[config.mk]
export PLATFORM = ihp-sg13g2
export DESIGN_NAME = pipelined_adder_sub
export DESIGN_NICKNAME = d
export VERILOG_FILES = /design/src/rtl/pipelined_adder_sub.sv
export SDC_FILE = /design/constraint.sdc
export NUM_CORES = 1
export LEC_CHECK = 0
export ABC_AREA = 1
export BUFFER_PORTS_ARGS = -buffer_cell sg13g2_buf_1
export CAP_MARGIN = 20
export CORE_MARGIN = 30
export CORE_UTILIZATION = 43
export CTS_CLUSTER_DIAMETER = 150
export DETAILED_ROUTE_END_ITERATION = 8
export MAX_ROUTING_LAYER = Metal4
export PLACE_DENSITY = 0.66
export SLEW_MARGIN = 20
export SYNTH_ARGS = -nofsm -noshare
export SYNTH_HDL_FRONTEND = slang
export SYNTH_SLANG_ARGS = --single-unit
[constraint.sdc]
create_clock -name clk -period 5.06 [get_ports clk]
set_input_delay 0.506 -clock clk [delete_from_list [all_inputs] [get_ports clk]]
set_output_delay 0.506 -clock clk [all_outputs]
set_load 0.005 [all_outputs]
[src/rtl/pipelined_adder_sub.sv]
// pipelined_adder_sub: segmented, pipelined WIDTH-bit adder/subtractor.
// The operands are split into STAGES = WIDTH/SEG segments. Each stage ripples
// one SEG-bit segment and registers its carry for the next stage, so the clock
// period only covers SEG-bit ripple logic.
//
// Handshake (both sides): a beat moves across a port on a rising clk edge where
// valid & ready are both high. The input side is ready whenever the output is
// not stalled (stall = out_valid & ~out_ready); while stalled every pipe
// register holds, so s/c_out/out_valid stay stable until the consumer takes
// them. A bubble at the output never stalls; it is simply overwritten.
//
// Optional build macro PIPELINED_ADDER_FLAGS_EN adds the registered status
// outputs ovf (signed overflow), zero (s == 0) and neg (s MSB), aligned with s.
module pipelined_adder_sub #(
  parameter int WIDTH = 32,
  parameter int SEG   = 8
) (
  input  logic             clk,
  input  logic             reset,
  input  logic             in_valid,
  output logic             in_ready,
  input  logic [WIDTH-1:0] a,
  input  logic [WIDTH-1:0] b,
  input  logic             sub,
  input  logic             c_in,
  output logic             out_valid,
  input  logic             out_ready,
  output logic [WIDTH-1:0] s,
  output logic             c_out
`ifdef PIPELINED_ADDER_FLAGS_EN
  ,
  output logic             ovf,
  output logic             zero,
  output logic             neg
`endif
);

  localparam int STAGES = (WIDTH / SEG < 1) ? 1 : WIDTH / SEG;
  localparam int LAST   = STAGES - 1;

  logic             stall;
  logic [WIDTH-1:0] b_eff;

  // Subtraction is a + ~b + 1; the forced carry-in is applied in stage 0.
  assign b_eff    = sub ? ~b : b;
  assign stall    = out_valid & ~out_ready;
  assign in_ready = ~stall;

  // Stage k adds segment k. Its registers hold the result bits finished so
  // far (k+1 segments), its segment carry, its valid bit and, except in the
  // last stage, the operand segments still waiting to be added.
  for (genvar k = 0; k < STAGES; k++) begin : g_stage
    localparam int DONE_W = (k + 1) * SEG;

    logic [SEG-1:0]    a_seg;
    logic [SEG-1:0]    b_seg;
    logic              cin;
    logic              v_in;
    logic [SEG:0]      seg_sum;
    logic [DONE_W-1:0] sum_d;
    logic [DONE_W-1:0] sum_q;
    logic              cy_q;
    logic              vld_q;

    if (k == 0) begin : g_src
      assign a_seg = a[SEG-1:0];
      assign b_seg = b_eff[SEG-1:0];
      assign cin   = sub | c_in;
      assign v_in  = in_valid;
      assign sum_d = seg_sum[SEG-1:0];
    end else begin : g_src
      assign a_seg = g_stage[k-1].g_fwd.a_rest_q[SEG-1:0];
      assign b_seg = g_stage[k-1].g_fwd.b_rest_q[SEG-1:0];
      assign cin   = g_stage[k-1].cy_q;
      assign v_in  = g_stage[k-1].vld_q;
      assign sum_d = {seg_sum[SEG-1:0], g_stage[k-1].sum_q};
    end

    assign seg_sum = {1'b0, a_seg} + {1'b0, b_seg} + {{SEG{1'b0}}, cin};

    // Valid always advances unless stalled; data only loads for a real beat,
    // so bubbles leave the last result (or the reset zeros) in place.
    always_ff @(posedge clk or posedge reset) begin
      if (reset) begin
        vld_q <= 1'b0;
        sum_q <= '0;
        cy_q  <= 1'b0;
      end else if (!stall) begin
        vld_q <= v_in;
        if (v_in) begin
          sum_q <= sum_d;
          cy_q  <= seg_sum[SEG];
        end
      end
    end

    if (k < LAST) begin : g_fwd
      localparam int REST_W = WIDTH - DONE_W;

      logic [REST_W-1:0] a_rest_d;
      logic [REST_W-1:0] b_rest_d;
      logic [REST_W-1:0] a_rest_q;
      logic [REST_W-1:0] b_rest_q;

      if (k == 0) begin : g_rest_src
        assign a_rest_d = a[WIDTH-1:SEG];
        assign b_rest_d = b_eff[WIDTH-1:SEG];
      end else begin : g_rest_src
        assign a_rest_d = g_stage[k-1].g_fwd.a_rest_q[REST_W+SEG-1:SEG];
        assign b_rest_d = g_stage[k-1].g_fwd.b_rest_q[REST_W+SEG-1:SEG];
      end

      // Carry the not-yet-added operand segments along with the beat.
      always_ff @(posedge clk or posedge reset) begin
        if (reset) begin
          a_rest_q <= '0;
          b_rest_q <= '0;
        end else if (!stall && v_in) begin
          a_rest_q <= a_rest_d;
          b_rest_q <= b_rest_d;
        end
      end
    end
  end

  assign s         = g_stage[LAST].sum_q;
  assign c_out     = g_stage[LAST].cy_q;
  assign out_valid = g_stage[LAST].vld_q;

`ifdef PIPELINED_ADDER_FLAGS_EN
  logic ovf_d;
  logic zero_d;
  logic neg_d;
  logic ovf_q;
  logic zero_q;
  logic neg_q;
  logic msb_cin;

  // The carry into the MSB is recovered from the MSB sum bit: s = a ^ b ^ cin.
  assign msb_cin = g_stage[LAST].seg_sum[SEG-1] ^ g_stage[LAST].a_seg[SEG-1]
                 ^ g_stage[LAST].b_seg[SEG-1];
  assign ovf_d   = msb_cin ^ g_stage[LAST].seg_sum[SEG];
  assign zero_d  = (g_stage[LAST].sum_d == '0);
  assign neg_d   = g_stage[LAST].seg_sum[SEG-1];

  // Flags load with the final stage so they stay aligned with s.
  always_ff @(posedge clk or posedge reset) begin
    if (reset) begin
      ovf_q  <= 1'b0;
      zero_q <= 1'b0;
      neg_q  <= 1'b0;
    end else if (!stall && g_stage[LAST].v_in) begin
      ovf_q  <= ovf_d;
      zero_q <= zero_d;
      neg_q  <= neg_d;
    end
  end

  assign ovf  = ovf_q;
  assign zero = zero_q;
  assign neg  = neg_q;
`endif

endmodule

==> flow_summary.yaml <==
status:
  status: "finished with violations"
  violations: "max-fanout violations"
clock_tree:
  cts-root-buf: "buf_8"
  cts_setup_buffers: 0
  holdBufCountCts: 0
  post_cts_resize_count: 0
  path_clk_slew_ns: 0.03
  cts_max_level: 5
  numClockSinks: 184
  clockBufferDepth: 3
  clkLatencyLatePin_ns: 0.37
  cts_tree: "done"
  cts_made_buffers: 49
logic_synthesis:
  yosysWarnings: 1
  synth_nets: 817
  synth_area_leaders: "dfrbpq_1, mux2_1, nand2_1, xnor2_1, o21ai_1"
  syn_inst: 747
  synth_seq_area_share_pct: 60.6
  ys_types: 23
  synth_seq_cells: 184
  synth_top_cell_by_area: "dfrbpq_1"
  netlist_area_mm2: 0.0149
  synth_top_area_share_pct: 60.6
  syn_avg_cell_area_um2: 19.9
critical_path:
  worstPathRequired_ns: 5.31
  crit_top_cell: "buf_1"
  end_kind: "flop"
  worst_ep_arrival_time_ns: 2.00
  setup.worst_path.class: "reg2reg"
  crit_fanout: 8
  critical_path_buf_inv_count: 6
  crit_family: "buffers and inverters"
  setup.worst_path.start_class: "flop"
  crit_chain: "nor2b_1 > inv_1 > nand2_1 > buf_1 > buf_1 > buf_1 > buf_1 > buf_1 > mux2_1"
  slowest_delay_ns: 0.19
  slowest_stage: "buf_1"
final_layout:
  multi_input_area_mm2: 0.00536
  nNetsFinal: 1013
  fill_cells: 1899
  fin_cells: 949
  regArea_mm2: 0.00901
  antennaDiodeCount: 0
  finalInstanceArea_mm2: 0.0175
  drive_above_1_share_pct: 8.32
  final_cell_mix: "dfrbpq_1, buf_1, nand2_1, mux2_1, o21ai_1"
  area_growth_pct: 17.3
  mostFrequentLayoutCell: "dfrbpq_1"
  finish.utilization_pct: 50.7
detailed_routing:
  routed_wirelength_um: 24200
  viasPerCell: 5.56
  vias: 5272
  drt_iter0_drc: 170
  wire_per_inst_um: 25.5
  firstDrtPassIters: 4
  drc_errors: 0
  ant_nets: 0
grt:
  overflow: 0
  grt_pass1_wl_um: 37900
  grt_pass1_vias: 5810
  grt_max_degree: 17
  antenna_found_initial: 0
  track_usage_pct: 7.50
placement:
  place_area_mm2: 0.0159
  dp_cells: 892
  portBuffers: 104
  gp_congestion: 0.622
  dp_hpwl_um: 19000
sta:
  worstMarginPinSlew_ns: 0.436
  rsz0062_at_grt: "no"
  fin_crit_sh_pct: 34.5
  timing.fmax_mhz: 572
  relSlewSlack_pct: 82.6
  period_minus_slack_ns: 1.75
  setup_tns_ns: 0
  drv_slew: 0
  setup_viol: 0
  hold_viol: 0
  drv_fanout: 1
  fin_worst_skew_ns: 0.00314
power:
  powerDensity_mw_per_mm2: 325
  vdd_drop_max_mv: 4.52
  leakage_nw: 1180
die:
  core_mm2: 0.0344
  die_area_mm2: 0.0605
  die_x_um: 246
  tap_cells: 0
  rows: 49
  start_util_pct: 43.2
  die_height_um: 246
  io_pins: 105
min_path:
  min_path_type: "reg2reg"
flow_run:
  cap_viol_max_count: 0
[Yosys cell counts]
library cell,count
dfrbpq_1,184
nand2_1,107
mux2_1,79
o21ai_1,58
nor2_1,56
xnor2_1,51
a21oi_1,50
inv_1,43
xor2_1,33
buf_1,29
nand2_2,27
nand3_1,6
nand2b_1,5
nor2b_1,5
buf_2,4
a21oi_2,2
nand3b_1,2
a21o_1,1
a22oi_1,1
buf_8,1
nor2_2,1
nor3_1,1
or2_1,1
[cell families (layout without fill, tap and decap cells)]
kind of cell / after synthesis / count (layout) / share of synthesized area (%)
flip-flops: 184 / 184 / 60.6
AND/OR/NAND/NOR: 211 / 211 / 11.3
multiplexers: 79 / 79 / 9.63
buffers and inverters: 77 / 279 / 3.39
AO/OA/AOI/OAI: 112 / 112 / 6.94
XOR/XNOR: 84 / 84 / 8.19
[per-layer routing]
metal	wire length (um)	track usage, %	part of all wire [%]	vias up
Metal1	-	-	-	2986
Metal3	11100	9.20	46	18
Metal5	0	-	0	-
Metal2	13000	12.9	53	2268
Metal4	159	0	0.66	0
[state kept, by name (all words and copies together) (netlist names)]
register,cells
g_stage.g_fwd.a_rest_q,48
g_stage.g_fwd.b_rest_q,48
g_stage.sum_q,48
s,32
g_stage.cy_q,3
g_stage.vld_q,3
c_out,1
out_valid,1
[worst min-delay path, delay by kind of cell, from the launching register on]
kind            cells  cell delay (ns)
compound gates      1             0.04
flops               1             0.17
simple gates        1             0.04
[power breakdown]
group | internal [mW] | switching [mW]
logic | 0.620 | 0.619
clock network | 0.942 | 0.441
registers | 2.83 | 0.215
[path summary, 6_finish.rpt]
check / startpoint / to / slack [ns] / cells after the start
max: out_valid$_DFFE_PP0N_ / g_stage[0].g_fwd.a_rest_q[9]$_DFFE_PP0P_ / 3.31 / 9
min: g_stage[0].g_fwd.b_rest_q[19]$_DFFE_PP0P_ / g_stage[1].g_fwd.b_rest_q[11]$_DFFE_PP0P_ / 0.28 / 2
max reg2reg: out_valid$_DFFE_PP0N_ / g_stage[0].g_fwd.a_rest_q[9]$_DFFE_PP0P_ / 3.31 / 9
min reg2reg: g_stage[0].g_fwd.b_rest_q[19]$_DFFE_PP0P_ / g_stage[1].g_fwd.b_rest_q[11]$_DFFE_PP0P_ / 0.28 / 2
max in group asynchronous: reset / s[25]$_DFFE_PP0P_ / 3.35 / 8
min in group asynchronous: reset / g_stage[2].sum_q[8]$_DFFE_PP0P_ / 0.43 / 2
[metrics by stage]
| step | total power [mW] | hold WS (ns) | setup slack (ns) |
|---|---|---|---|
| 4_1_cts | 5.72 | 0.274 | 3.30 |
| 3_3_place_gp | 4.29 | 0.277 | 3.00 |
| 2_1_floorplan | 3.98 | 0.268 | 1.22 |
| 6_report | 5.66 | 0.282 | 3.31 |
| 3_5_place_dp | 4.32 | 0.277 | 2.95 |
| 5_1_grt | 5.98 | 0.285 | 3.14 |
[final cells by class]
class	instances	share of cell area, %
Clock inverter	8	0.249
Multi-Input combinational cell	486	30.7
Timing Repair Buffer	179	7.44
Clock buffer	49	8.62
Inverter	43	1.34
Sequential cell	184	51.6
Note: power is estimated with default switching activity, not from simulation.
